--- config.mk ---
export PLATFORM = asap7
export DESIGN_NAME = arm7tdmi_multiplier
export DESIGN_NICKNAME = d
export VERILOG_FILES = /design/src/rtl/arm7tdmi_pkg.sv /design/src/rtl/arm7tdmi_mul_step.sv /design/src/rtl/arm7tdmi_multiplier.sv
export SDC_FILE = /design/constraint.sdc
export NUM_CORES = 1
export LEC_CHECK = 0
export BUFFER_PORTS_ARGS = -buffer_cell BUFx2_ASAP7_75t_R
export CAP_MARGIN = 10
export CORE_ASPECT_RATIO = 1.5
export CORE_MARGIN = 0.75
export CORE_UTILIZATION = 50
export CORNER = BC
export DETAILED_ROUTE_END_ITERATION = 12
export GPL_TIMING_DRIVEN = 0
export PLACE_DENSITY = 0.76
export SLEW_MARGIN = 20
export SYNTH_ARGS = -nofsm -noshare
export SYNTH_HDL_FRONTEND = slang
export SYNTH_SLANG_ARGS = --single-unit
--- constraint.sdc ---
# times in ps, capacitances in fF
create_clock -name clk -period 1065 [get_ports clk]
set_clock_uncertainty 10 [all_clocks]
set_input_delay 159.75 -clock clk [delete_from_list [all_inputs] [get_ports clk]]
set_output_delay 159.75 -clock clk [all_outputs]
set_load 5 [all_outputs]
--- src/rtl/arm7tdmi_pkg.sv ---
// arm7tdmi_pkg: shared encodings for the iterative multiplier.
package arm7tdmi_pkg;
   localparam int MUL_CHUNK_W = 8;
   typedef enum logic [2:0] {
      OP_MUL   = 3'b000,
      OP_MLA   = 3'b001,
      OP_UMULL = 3'b100,
      OP_UMLAL = 3'b101,
      OP_SMULL = 3'b110,
      OP_SMLAL = 3'b111
   } mul_op_t;
   typedef enum logic [1:0] {IDLE, CALC, DONE} mul_state_t;
endpackage

--- src/rtl/arm7tdmi_mul_step.sv ---
// arm7tdmi_mul_step: one Booth-free 8-bit multiply step folded into the 64-bit accumulator.
module arm7tdmi_mul_step
   import arm7tdmi_pkg::*;
(
   input  logic [63:0]            acc,
   input  logic [63:0]            rm_ext,
   input  logic [MUL_CHUNK_W-1:0] chunk,
   input  logic [1:0]             idx,
   input  logic                   chunk_signed,
   input  logic                   corr,
   output logic [63:0]            acc_next
);
   logic [63:0] prod;
   logic [5:0]  sh;
   always_comb begin
      sh = {1'b0, idx, 3'b000};
      // a signed chunk weighs its top bit at -2^7 instead of +2^7
      prod = rm_ext * {{(64-MUL_CHUNK_W){1'b0}}, chunk}
           - ((chunk_signed && chunk[MUL_CHUNK_W-1]) ? (rm_ext << MUL_CHUNK_W) : 64'd0);
      acc_next = acc + (prod << sh) - (corr ? (rm_ext << (sh + 6'd8)) : 64'd0);
   end
endmodule

--- src/rtl/arm7tdmi_multiplier.sv ---
// arm7tdmi_multiplier: iterative MUL/MLA/UMULL/UMLAL/SMULL/SMLAL, 8 Rs bits per cycle.
// Define ARM7_MUL_EARLY_TERM_EN to stop as soon as the remaining Rs bits are pure sign.
module arm7tdmi_multiplier
   import arm7tdmi_pkg::*;
#(
   parameter int MAX_STEPS = 4
) (
   input  logic        clk,
   input  logic        rst_n,
   input  logic        start,
   input  logic [2:0]  mul_op,
   input  logic [31:0] operand_rm,
   input  logic [31:0] operand_rs,
   input  logic [31:0] acc_hi,
   input  logic [31:0] acc_lo,
   output logic        busy,
   output logic        done,
   output logic [31:0] result_hi,
   output logic [31:0] result_lo,
   output logic        negative,
   output logic        zero
);
   mul_state_t             state;
   logic                   long_op, sgn, in_sgn, last, fin, corr, chunk_signed;
   logic [1:0]             idx;
   logic [31:0]            rs;
   logic [63:0]            rm_ext, acc, acc_next, acc_init;
   logic [MUL_CHUNK_W-1:0] chunk;
`ifdef ARM7_MUL_EARLY_TERM_EN
   logic [5:0]             rem_sh;
   logic [31:0]            rem;
`endif
   always_comb begin
      in_sgn = mul_op[1] | ~mul_op[2];
      acc_init = (mul_op == OP_MLA) ? {32'd0, acc_lo}
               : (mul_op == OP_UMLAL || mul_op == OP_SMLAL) ? {acc_hi, acc_lo} : 64'd0;
      last = idx == 2'(MAX_STEPS - 1);
      chunk = rs[{idx, 3'b000} +: MUL_CHUNK_W];
`ifdef ARM7_MUL_EARLY_TERM_EN
      rem_sh = {1'b0, idx, 3'b000} + 6'd8;
      rem = (rs >> rem_sh) | ((sgn && rs[31]) ? ~(32'hFFFF_FFFF >> rem_sh) : 32'd0);
      // all-ones remainder is -1 at this weight; correcting at step 3 too gives Rs its -2^32 sign weight
      corr = sgn && rem == '1;
      fin = last || rem == '0 || corr;
      chunk_signed = 1'b0;
`else
      corr = 1'b0;
      fin = last;
      chunk_signed = sgn && last;
`endif
   end
   arm7tdmi_mul_step u_step (
      .acc          (acc),
      .rm_ext       (rm_ext),
      .chunk        (chunk),
      .idx          (idx),
      .chunk_signed (chunk_signed),
      .corr         (corr),
      .acc_next     (acc_next)
   );
   always_ff @(posedge clk) begin
      if (!rst_n) begin
         state     <= IDLE;
         long_op   <= 1'b0;
         sgn       <= 1'b0;
         idx       <= 2'd0;
         rs        <= 32'd0;
         rm_ext    <= 64'd0;
         acc       <= 64'd0;
         busy      <= 1'b0;
         done      <= 1'b0;
         result_hi <= 32'd0;
         result_lo <= 32'd0;
         negative  <= 1'b0;
         zero      <= 1'b0;
      end else begin
         done <= 1'b0;
         if (state != CALC && start) begin
            state   <= CALC;
            long_op <= mul_op[2];
            sgn     <= in_sgn;
            idx     <= 2'd0;
            rs      <= operand_rs;
            rm_ext  <= in_sgn ? {{32{operand_rm[31]}}, operand_rm} : {32'd0, operand_rm};
            acc     <= acc_init;
            busy    <= 1'b1;
         end else if (state == CALC) begin
            acc <= acc_next;
            idx <= idx + 2'd1;
            if (fin) begin
               state     <= DONE;
               busy      <= 1'b0;
               done      <= 1'b1;
               result_lo <= acc_next[31:0];
               result_hi <= long_op ? acc_next[63:32] : 32'd0;
               negative  <= long_op ? acc_next[63] : acc_next[31];
               zero      <= long_op ? (acc_next == 64'd0) : (acc_next[31:0] == 32'd0);
            end
         end else begin
            state <= IDLE;
         end
      end
   end
endmodule

-- Yosys cells after proc, flatten, opt, wreduce, memory -nomap -nowiden
Index checks and enable logic that the tools add are counted.
- divide/modulo/power cells: 0
- order comparisons: 0
- equal/unequal tests: 7
- reductions and logical operators: 12
- multiplexer cells: 16
- bitwise logic cells: 5
- add/sub/neg operators: 3
- shift-type cells: 2
- multipliers: 1
- operators with widths (kind ; count):
    $mux 64 ; 6
    $add 64x64->64 ; 1
    $logic_not 64->1 ; 1
    $mul 64x8->64 ; 1
    $shl 64x5->64 ; 1
    $sub 64x64->64 ; 1
    $logic_not 32->1 ; 1
    $mux 32 ; 1
    $shiftx 32x6->8 ; 1
    $mux 1 ; 9
    $eq 3x3->1 const B ; 2
    $not 1->1 ; 4
    $reduce_bool 2->1 ; 2
    $eq 3x1->1 const B ; 1
    $logic_and 1x1->1 ; 3
    $ne 3x3->1 const B ; 1
    $reduce_and 3->1 ; 1
    $reduce_or 3->1 ; 1
    $add 2x1->2 const B ; 1
    $eq 2x1->1 const B ; 1
    $eq 2x2->1 const B ; 1
    $ne 2x1->1 const B ; 1
    $reduce_and 2->1 ; 1
    $reduce_or 2->1 ; 1
    2 further kinds ; 2
- flip-flop bits (word level): 234
- bits in read-only memories: 0
- memories kept: 0
- RAM bits: 0
- output and inout port bits: 68
- input bits: 134
- latch bits: 0
- logic and storage cells: 60

-- Longest topological paths before layout
Gate-level depths: netlist of run 1.
- depth after elaboration: 9
- depth in mapped cells: 43
- mapped depth without buffers: 36

-- By module
From an unflattened synthesis of run 1, not the netlist that was laid out.
- cell total of the unflattened synthesis: 4496
- area total of the unflattened synthesis: 494.889 um^2
- modules (own cells, without submodules) (module ; area each (um^2) ; sequential area each (um^2) ; cells each ; times used):
    arm7tdmi_mul_step ; 375.070 ; 0.000 ; 3639 ; 1
    arm7tdmi_multiplier ; 119.818 ; 59.195 ; 857 ; 1

-- Least setup slack after synthesis of run 1
No wires, ideal clock.
- path kind: reg2reg
- start point: register idx[0]
- end point: register zero
- clock period less this slack: 1082.4 ps
- data arrival time: 1057.0 ps
- library setup time: 15.4 ps
- setup slack: -17.4 ps
- stages on the path, launching flop included: 44
- path buffers: 7
- data required time: 1039.6 ps
- cells stage by stage: DFFHQNx1 -> BUFx3 -> BUFx3 -> NAND2x1 -> OA211x2 -> AOI21x1 -> BUFx2 -> BUFx2 -> BUFx2 -> NOR2x1 -> FAx1 -> INVx1 -> XNOR2x2 -> FAx1 -> FAx1 -> INVx1 -> BUFx2 -> AND3x1 -> (+8 left out) -> BUFx2 -> NOR3x1 -> OR4x1 -> AO21x1 -> XNOR2x2 -> OR2x2 -> OR3x1 -> OR4x1 -> OR2x2 -> OA221x2 -> XNOR2x2 -> INVx1 -> OR5x1 -> OR5x1 -> OR5x1 -> OR4x1 -> OR5x1 -> NAND2x1
- longest elaborated chain between the ends: 9
- ends and longest elaborated chain (element ; RTL line ; RTL):
    from (decl) ; arm7tdmi_multiplier.sv:25 ; logic [1:0] idx;
    from (signal assigned) ; arm7tdmi_multiplier.sv:89 ; idx <= idx + 2'd1;
    parallel branches: the longest is 9 deep, another holds $mul 64x8->64 ; -- ;
    to (signal assigned) ; arm7tdmi_multiplier.sv:97 ; zero <= long_op ? (acc_next == 64'd0) : (acc_next[31:0] == 32'd0);
    to (decl) ; arm7tdmi_multiplier.sv:21 ; output logic zero
Several ways; the timed one is not identified.
A chain may end at the register's enable or synchronous reset.

-- Worst setup path in the final report of run 1
Same ends and word-level chain as after synthesis.

==> out/metrics.csv, run 1 <==
metric,value,unit
status,completed,
H-tree depth,1,
Max Slew Vio Count,0,
CP max FO,10,
crit end category,flip-flop,
LEAKAGE,299,nW
"Clk Latency, worst-skew pair",69,ps
Yosys top cell by area,DFFHQNx1,
Cell variety after synth,50,
DRC Markers,0,
# placed instances,3837,
Post-synth top flop,DFFHQNx1,
vias per cell,8.03,
Final setup viols,0,
Post-Syn Area,386,um^2
ANT nets after route,0,
CTS buffer count,13,
Final Cycle Share,99.0,%
P&R area growth vs syn,9.43,%
Num Clock Sinks,203,
maximum root-to-sink buffer count,3,
CTS tree,done,
Register Area,59.2,um^2
clock root buffer,BUFx8,
worst min-delay path category,flip-flop to flip-flop,
die height,35.5,um
Initial Utilization,50.5,%
cells after synthesis,3387,
syn avg cell area,0.114,um^2
VDD IR max,0.00439,V
Clk pwr share,4.4,%
Crit path max-delay family,simple AND/OR/NAND/NOR gates,
Port Buffers,200,
Net Sw Frac,48.6,%
CP Class,flip-flop to flip-flop,
nets@finish,4048,
"Data arrival, critical path",1099,ps
Least-Margin Pin Slew,125,ps
NetSw,2.65,mW
final hold viol count,0,
Starting DRT DRC Count,836,
Pint,2.80,mW
Power Dens Cells,12900,nW/um^2
Worst Path Required,1110,ps
gr usage total,14.6,%
syn_nets,3752,
hold-fix buffers at CTS,0,
fin crit period,1054,ps
largest net degree at the start of global routing,28,
Total Die Area,860,um^2
grt total ovfl,0,
vias in the first global route,29100,
Combinational Power Share,88.1,%
fmax,949,MHz
Flop pwr share,7.5,%
share of cells above drive strength 1,40.8,%
Yosys reg bits,203,
Area after DPL,408,um^2
CP Launch Type,flip-flop,
WL/cell,2.70,um
slew margin rel.,61.1,%
Synth area leaders,"DFFHQNx1, FAx1, NOR2x1",
Critical path buffers and inverters,8,
multi-input logic area,287,um^2
gp weighted congestion,0.649,
DRT Wirelength,10600,um
"Core Util, Final",55.2,%
critical path's largest stage delay,69,ps
Core ar.,765,um^2
Final Cell Area,423,um^2
Core Rows,125,
Max Cap Viol,0,
Syn. warnings,1,
first-pass GRT wire length,15800,um
Synth top area share,15.3,%
crit-path most repeated cell,OR4x1,
sequential area share after synthesis,15.3,%
first drt pass iteration count,4,
Async SR Flop Fraction,0,%
Non-Filler Instances,3938,
vias post-DR,31600,
IO Pins,202,
"Reg clk slew, reported paths",17,ps
Critical-path top delay cell,FAx1,
n_diodes,0,
Die X,24.2,um
post-DP HPWL,8830,um
fillcell total,4194,
kinds of logic (layout without fill, tap and decap cells):
kind of cell             Yosys count  in the layout  share of synthesized area (%)
AND/OR/NAND/NOR                 1110           1110                           26.1
buffers and inverters            777           1078                           10.4
AO/OA/AOI/OAI                    775            775                           24.5
adder cells (fa/ha/maj)          313            313                           15.0
XOR/XNOR                         209            209                           8.69
flip-flops                       203            203                           15.3
cell usage after synthesis, types with 2 or more instances:
master and n:
INVx1 580, NOR2x1 296, FAx1 231, DFFHQNx1 203
BUFx2 184, NAND2x1 176, OA211x2 176, OR2x2 165
AND2x2 161, AO21x1 159, XNOR2x2 138, OA21x2 114
OR3x1 111, MAJx2 82, XOR2x2 67, AND3x1 63
OAI21x1 57, OR4x1 56, AO32x1 45, AO221x1 34
AOI21x1 34, AND4x1 29, AO222x2 27, AO211x2 22
AOI211x1 22, OAI22x1 21, OR5x1 19, OA22x2 15
AOI22x1 14, NOR3x1 13, AND5x1 9, BUFx3 8
NAND3x1 8, AO22x1 7, AO31x2 7, OA31x2 7
AOI221x1 5, OA222x2 4, XNOR2x1 4, BUFx6f 3
OA221x2 2
through the flow:
step	setup WS (ps)	total power, mW	TNS (ps)	hold WS (ps)
final	10.8	5.45	0	25.7
after global routing	-2.46	5.58	-2.46	26.2
after CTS	0.242	5.27	0	25.8
after detailed placement	-125	4.95	-440	25.6
after global placement	-128	4.92	-492	25.2
after floorplan	2.09	4.43	0	24.4
layout make-up:
type                    count  share of cell area [%]
plain buffers             195                    3.84
inverters                 581                    6.02
repair buffers            282                    5.19
multi-input cells        2407                    68.0
well taps                 250                    1.72
flip-flops and latches    203                    14.0
clock inverters             3                   0.141
clock buffers              17                    1.10
sequential cells by signal (all words and copies together), names as in the netlist, 2 cells and up:
register / count
result_lo: 32
idx: 2
rs: 32
rm_ext: 33
acc: 64
state: 2
result_hi: 32
timing repair:
action,CTS,global route
pin swaps,31,53
setup buffers,37,45
endpoints found under the hold margin,0,0
endpoints found under the setup margin,23,1
resized for setup,25,36
cells in the final DEF, fill, tap and decap left out, types with 8 or more instances in the layout:
master,n
AOI21x1,34
INVx1,577
DFFHQNx1,202
MAJx2,82
OA21x2,114
AND2x2,160
NAND2x1,176
OA22x2,15
AND4x1,29
AO32x1,45
NAND3x1,8
AND3x1,62
OR3x1,111
OR5x1,19
OR2x2,165
BUFx6f,16
BUFx16f,10
OAI21x1,57
OA211x2,176
XOR2x2,67
AO221x1,33
AO211x2,22
OR4x1,56
BUFx2,360
NOR3x1,13
FAx1,231
AOI211x1,22
BUFx4f,10
AND5x1,9
NOR2x1,294
AO21x1,155
XNOR2x2,138
OAI22x1,21
AOI22x1,14
AO222x2,27
BUFx3,90
metal layers:
metal / vias to the layer above / global-route usage (%) / routed length, um
M1: 11400 / - / -
M2: 17500 / 29.1 / 3120
M3: 2422 / 33.6 / 5750
M4: 333 / 2.28 / 1190
M5: 6 / 5.05 / 556
M6: 2 / 0.00737 / 5
M7: - / 0.0900 / 7
worst paths after layout:
check           startpoint             to  slack [ps]  cells past startpoint
min reg2reg  result_hi[11]  result_hi[11]          26                      1
max reg2reg         idx[0]           zero          11                     37
min          result_hi[11]  result_hi[11]          26                      1
max                 idx[0]           zero          11                     37
power by group through the flow:
stage	Sequential, mW	Combinational, mW	Clock [mW]
after detailed placement	0.416	4.53	0
after CTS	0.408	4.62	0.240
after floorplan	0.409	4.02	0
final	0.408	4.80	0.240
after global placement	0.417	4.51	0
after global routing	0.410	4.92	0.249
(Power assumes the default switching activity.)
==> inputs of run 2 (changes only) <==
--- a/config.mk
+++ b/config.mk
@@ -14,6 +14,7 @@
 export DETAILED_ROUTE_END_ITERATION = 12
 export GPL_TIMING_DRIVEN = 0
 export PLACE_DENSITY = 0.76
+export REMOVE_ABC_BUFFERS = 1
 export SLEW_MARGIN = 20
 export SYNTH_ARGS = -nofsm -noshare
 export SYNTH_HDL_FRONTEND = slang
==> run 2 against run 1 <==
  * Cell count shrank 2.9%
  * Worst setup slack lost 2.7 ps
  * Die area unchanged
==> out/metrics.csv, run 2 (synthesis results as in run 1) <==
metric,value,unit
DR WL M4,878,um
VDD IR max,0.00413,V
"Data arrival, critical path",1103,ps
gp weighted congestion,0.608,
"Clk Latency, worst-skew pair",66,ps
Worst Path Required,1111,ps
Max Cap Viol,0,
die height,35.5,um
DRC Markers,0,
post-DP HPWL,7450,um
Max Slew Vio Count,0,
Core ar.,765,um^2
Critical path buffers and inverters,7,
maximum root-to-sink buffer count,3,
CP Class,flip-flop to flip-flop,
nets@finish,3934,
Largest regs,"acc (64), rm_ext (33)",
Power Dens Cells,12700,nW/um^2
status,completed,
Fin Hold WS,26.2,ps
DRT Wirelength,9570,um
pre-CTS setup slack,-311,ps
most frequent cells in the layout,"INVx1, NOR2x1, FAx1",
setup ws final,8.19,ps
internal reg-to-reg setup slack,8,ps
Final setup viols,0,
"Reg clk slew, reported paths",17,ps
Pint,2.74,mW
Final Cell Area,419,um^2
Num Clock Sinks,203,
Combinational Power Share,87.8,%
critical path's largest stage delay,58,ps
largest register by flop count,acc,
vias per cell,7.87,
Clk pwr share,4.3,%
WL/cell,2.50,um
slew margin rel.,34.9,%
Total Die Area,860,um^2
first-pass GRT wire length,14400,um
ANT nets after route,0,
"most common cell after layout, fill and taps aside",INVx1,
Crit path max-delay family,simple AND/OR/NAND/NOR gates,
Least-Margin Pin Slew,208,ps
Die X,24.2,um
CTS buffer count,13,
CP Launch Type,flip-flop,
Starting DRT DRC Count,671,
crit end category,flip-flop,
gr usage total,13.0,%
Initial Utilization,50.5,%
Area after DPL,399,um^2
NetSw,2.58,mW
share of cells above drive strength 1,39.1,%
worst min-delay path category,flip-flop to flip-flop,
hold-fix buffers at CTS,0,
fmax,946,MHz
CP max FO,38,
H-tree depth,1,
max FFs per register,64,
n_diodes,0,
Critical-path top delay cell,FAx1,
grt total ovfl,0,
total power,5.32,mW
vias post-DR,30100,
Flop pwr share,8.0,%
DR WL M3,5370,um
Port Buffers,201,
clock root buffer,BUFx8,
Core Rows,125,
final hold viol count,0,
Net Sw Frac,48.5,%
vias in the first global route,27700,
P&R area growth vs syn,8.49,%
first drt pass iteration count,4,
IO Pins,202,
largest net degree at the start of global routing,70,
fillcell total,4068,
CTS tree,done,
LEAKAGE,300,nW
M2 WL,2950,um
"Core Util, Final",54.8,%
fin crit period,1057,ps
Final Cycle Share,99.2,%
## run 2: final timing paths
kind / cells past startpoint / start / to
worst max register to register: 35 / idx[0] / zero
worst max-delay path: 35 / idx[0] / zero
worst min-delay path: 1 / result_lo[31] / result_lo[31]
worst min register to register: 1 / result_lo[31] / result_lo[31]
## run 2: what timing repair did
action                     in CTS  in global routing
setup buffers                  42                 94
setup endpoints to repair     106                  1
hold endpoints to repair        0                  0
pin swaps                      23                 53
gates cloned                    3                  4
gates resized for setup        19                 22
## run 2: worst reg2reg max path, delay by kind of cell (launching register included)
| family | cells | stage delay (ps) |
|---|---|---|
| AND/OR/NAND/NOR | 15 | 445 |
| AO/OA/AOI/OAI | 6 | 173 |
| adder cells (fa/ha/maj) | 4 | 161 |
| buffers and inverters | 7 | 121 |
| XOR/XNOR | 3 | 82 |
| flip-flops | 1 | 55 |
## run 2: through the flow
| stage | instances | TNS [ps] |
|---|---|---|
| floorplan | 3191 | -45997 |
| global placement | 3642 | -83342 |
| detailed placement | 3661 | -15483 |
| CTS | 3727 | 0 |
| global route | 3825 | -6.87 |
| finish | 3825 | 0 |
## run 2: cell type report
| cell class | count | area [um^2] | area share, % |
|---|---|---|---|
| Multi-Input combinational cell | 2414 | 290 | 69.1 |
| Sequential cell | 203 | 59.3 | 14.1 |
| Timing Repair Buffer | 356 | 32.4 | 7.72 |
| Inverter | 581 | 25.6 | 6.10 |
| Tap cell | 250 | 7.29 | 1.74 |
| Clock buffer | 14 | 3.81 | 0.908 |
| Clock inverter | 7 | 1.30 | 0.310 |
## run 2: routing by layer
layer  vias up  part of all wire, %  GRT usage (%)
M1       11200                    -              -
M2       16800                   31           25.9
M3        1898                   56           30.9
M4         240                  9.2           1.79
M5           4                  3.8           3.34
M6           0                0.042              0
M7           -                    0              0
## run 2: power groups by stage
stage | logic [mW] | registers (mW) | clock network, mW
after detailed placement | 4.45 | 0.433 | 0
after global routing | 4.81 | 0.427 | 0.236
after global placement | 4.43 | 0.437 | 0
final | 4.67 | 0.424 | 0.227
after CTS | 4.52 | 0.423 | 0.228
after floorplan | 3.97 | 0.425 | 0
==> inputs of run 3 (changes only) <==
--- a/config.mk
+++ b/config.mk
@@ -5,6 +5,7 @@
 export SDC_FILE = /design/constraint.sdc
 export NUM_CORES = 1
 export LEC_CHECK = 0
+export ABC_AREA = 1
 export BUFFER_PORTS_ARGS = -buffer_cell BUFx2_ASAP7_75t_R
 export CAP_MARGIN = 10
 export CORE_ASPECT_RATIO = 1.5
@@ -13,7 +14,7 @@
 export CORNER = BC
 export DETAILED_ROUTE_END_ITERATION = 12
 export GPL_TIMING_DRIVEN = 0
-export PLACE_DENSITY = 0.76
+export PLACE_DENSITY = 0.77
 export REMOVE_ABC_BUFFERS = 1
 export SLEW_MARGIN = 20
 export SYNTH_ARGS = -nofsm -noshare
==> run 3 against run 2 <==
  * Final area shrank 4.5%
  * Highest routed layer is now M7
  * First-iteration DRC count fell by 20%
  * Largest power group unchanged
  * Flip-flop and latch count unchanged
  * Global-route usage is 0.21 points lower
==> out/metrics.csv, run 3 <==
metric,value,unit
vias in the first global route,27100,
Port Buffers,201,
IO Pins,202,
Synth top area share,15.8,%
Power Dens Cells,10600,nW/um^2
hold-fix buffers at CTS,0,
Net Sw Frac,53.4,%
Worst Path Required,1109,ps
CTS tree,done,
Num Clock Sinks,203,
share of cells above drive strength 1,27.3,%
Yosys top cell by area,DFFHQNx1,
H-tree depth,1,
cells after synthesis,3545,
gr usage total,12.8,%
multi-input logic area,271,um^2
"Core Util, Final",53.5,%
Die X,23.9,um
Non-Filler Instances,3922,
VDD IR max,0.00333,V
first drt pass iteration count,6,
top-count cell post-synth,INVx1,
Final setup viols,0,
fmax,962,MHz
max FFs per register,64,
DRC Markers,0,
syn avg cell area,0.106,um^2
"most common cell after layout, fill and taps aside",INVx1,
Max Slew Vio Count,0,
sequential area share after synthesis,15.8,%
LEAKAGE,275,nW
"Reg clk slew, reported paths",16,ps
fillcell total,4190,
Core Rows,124,
Clk pwr share,5.7,%
maximum root-to-sink buffer count,3,
Async SR Flop Fraction,0,%
Starting DRT DRC Count,537,
CP Class,flip-flop to flip-flop,
Fin Hold WS,32.9,ps
post-DP HPWL,7310,um
CP max FO,56,
vias per cell,7.18,
Cell variety after synth,40,
vias post-DR,28100,
total negative slack,0,ps
grt total ovfl,0,
Largest regs,"acc (64), rm_ext (33)",
status,completed,
NetSw,2.27,mW
# placed instances,3878,
pre-CTS setup slack,-156,ps
DRT Wirelength,8790,um
largest family of logic cells by synthesized area,simple AND/OR/NAND/NOR gates,
Total Die Area,837,um^2
ANT nets after route,0,
Least-Margin Pin Slew,186,ps
Area after DPL,391,um^2
setup ws final,25.0,ps
final hold viol count,0,
Pint,1.98,mW
slew margin rel.,41.8,%
crit-path most repeated cell,NAND2x1,
clock root buffer,BUFx8,
largest net degree at the start of global routing,68,
Post-Syn Area,375,um^2
Flop pwr share,9.4,%
gp weighted congestion,0.637,
most frequent cells in the layout,"INVx1, NOR2x1, AND2x2",
Max Cap Viol,0,
nets@finish,4033,
crit end category,flip-flop,
Combinational Power Share,84.9,%
die height,35.1,um
first-pass GRT wire length,13600,um
total power,4.25,mW
most frequent cells after synthesis,"INVx1, NOR2x1, AND2x2",
Core ar.,748,um^2
CTS buffer count,13,
Final Cell Area,400,um^2
Post-synth top flop,DFFHQNx1,
xor and xnor area share after synthesis,7.02,%
Synth area leaders,"DFFHQNx1, FAx1, INVx1",
post-synthesis simple-gate area fraction,25.9,%
P&R area growth vs syn,6.67,%
Register Area,59.3,um^2
WL/cell,2.24,um
n_diodes,0,
Critical-path top delay cell,DFFHQNx3,
adder-cell area share of the yosys netlist,13.1,%
Initial Utilization,50.1,%
"Clk Latency, worst-skew pair",66,ps
fin crit period,1040,ps
"Data arrival, critical path",1084,ps
largest register by flop count,acc,
Final Cycle Share,97.7,%
Syn. warnings,1,
critical path's largest stage delay,55,ps
worst min-delay path category,flip-flop to flip-flop,
Yosys reg bits,203,
compound-cell area share of the yosys netlist,25.8,%
CP Launch Type,flip-flop,
-- run 3: worst max-delay path: cells and delay by family, from the launching register on --
family                   cells  cell delay (ps)
AO/OA/AOI/OAI               10              153
XOR/XNOR                     1               27
adder cells (fa/ha/maj)      4              144
buffers and inverters        9              128
flip-flops                   1               55
AND/OR/NAND/NOR             25              379
-- run 3: path summary, 6_finish.rpt --
check | slack (ps) | cells after the start | endpoint | start
setup / recovery | 25 | 49 | zero | idx[0]
hold reg to reg | 33 | 2 | result_hi[23] | result_hi[23]
hold / removal | 33 | 2 | result_hi[23] | result_hi[23]
setup reg to reg | 25 | 49 | zero | idx[0]
-- run 3: per-layer routing --
| layer | GRT usage [%] | vias up | wire length (um) |
|---|---|---|---|
| M1 | - | 10700 | - |
| M2 | 25.3 | 15600 | 2680 |
| M3 | 30.4 | 1577 | 4980 |
| M4 | 1.94 | 256 | 794 |
| M5 | 3.36 | 4 | 338 |
| M6 | 0 | 2 | 0 |
| M7 | 0 | - | 3 |
-- run 3: final cells by class --
class | count | share of cell area [%]
Clock inverter | 4 | 0.211
Multi-Input combinational cell | 2377 | 67.6
Tap cell | 248 | 1.81
Sequential cell | 203 | 14.8
Timing Repair Buffer | 234 | 5.13
Inverter | 839 | 9.27
Clock buffer | 17 | 1.17
-- run 3: power groups by stage --
stage	Sequential (mW)	Clock (mW)	Combinational, mW
after floorplan	0.405	0	3.18
after global placement	0.410	0	3.55
after detailed placement	0.408	0	3.56
after CTS	0.398	0.244	3.57
after global routing	0.400	0.252	3.74
final	0.398	0.244	3.60
-- run 3: logic make-up after synthesis --
| family | count (synthesis) |
|---|---|
| AOI/OAI and AO/OA | 906 |
| xor gates and xnor gates | 164 |
| adders and majority gates | 245 |
| and+or+nand+nor | 1060 |
| DFF | 203 |
| buffers and inverters | 967 |
-- run 3: timing repair --
item,4_1_cts,5_1_grt
gates resized for setup,11,17
cloned,1,1
setup buffers,9,9
pin swaps,5,13
endpoints found under the hold margin,0,0
setup endpoints to repair,88,26
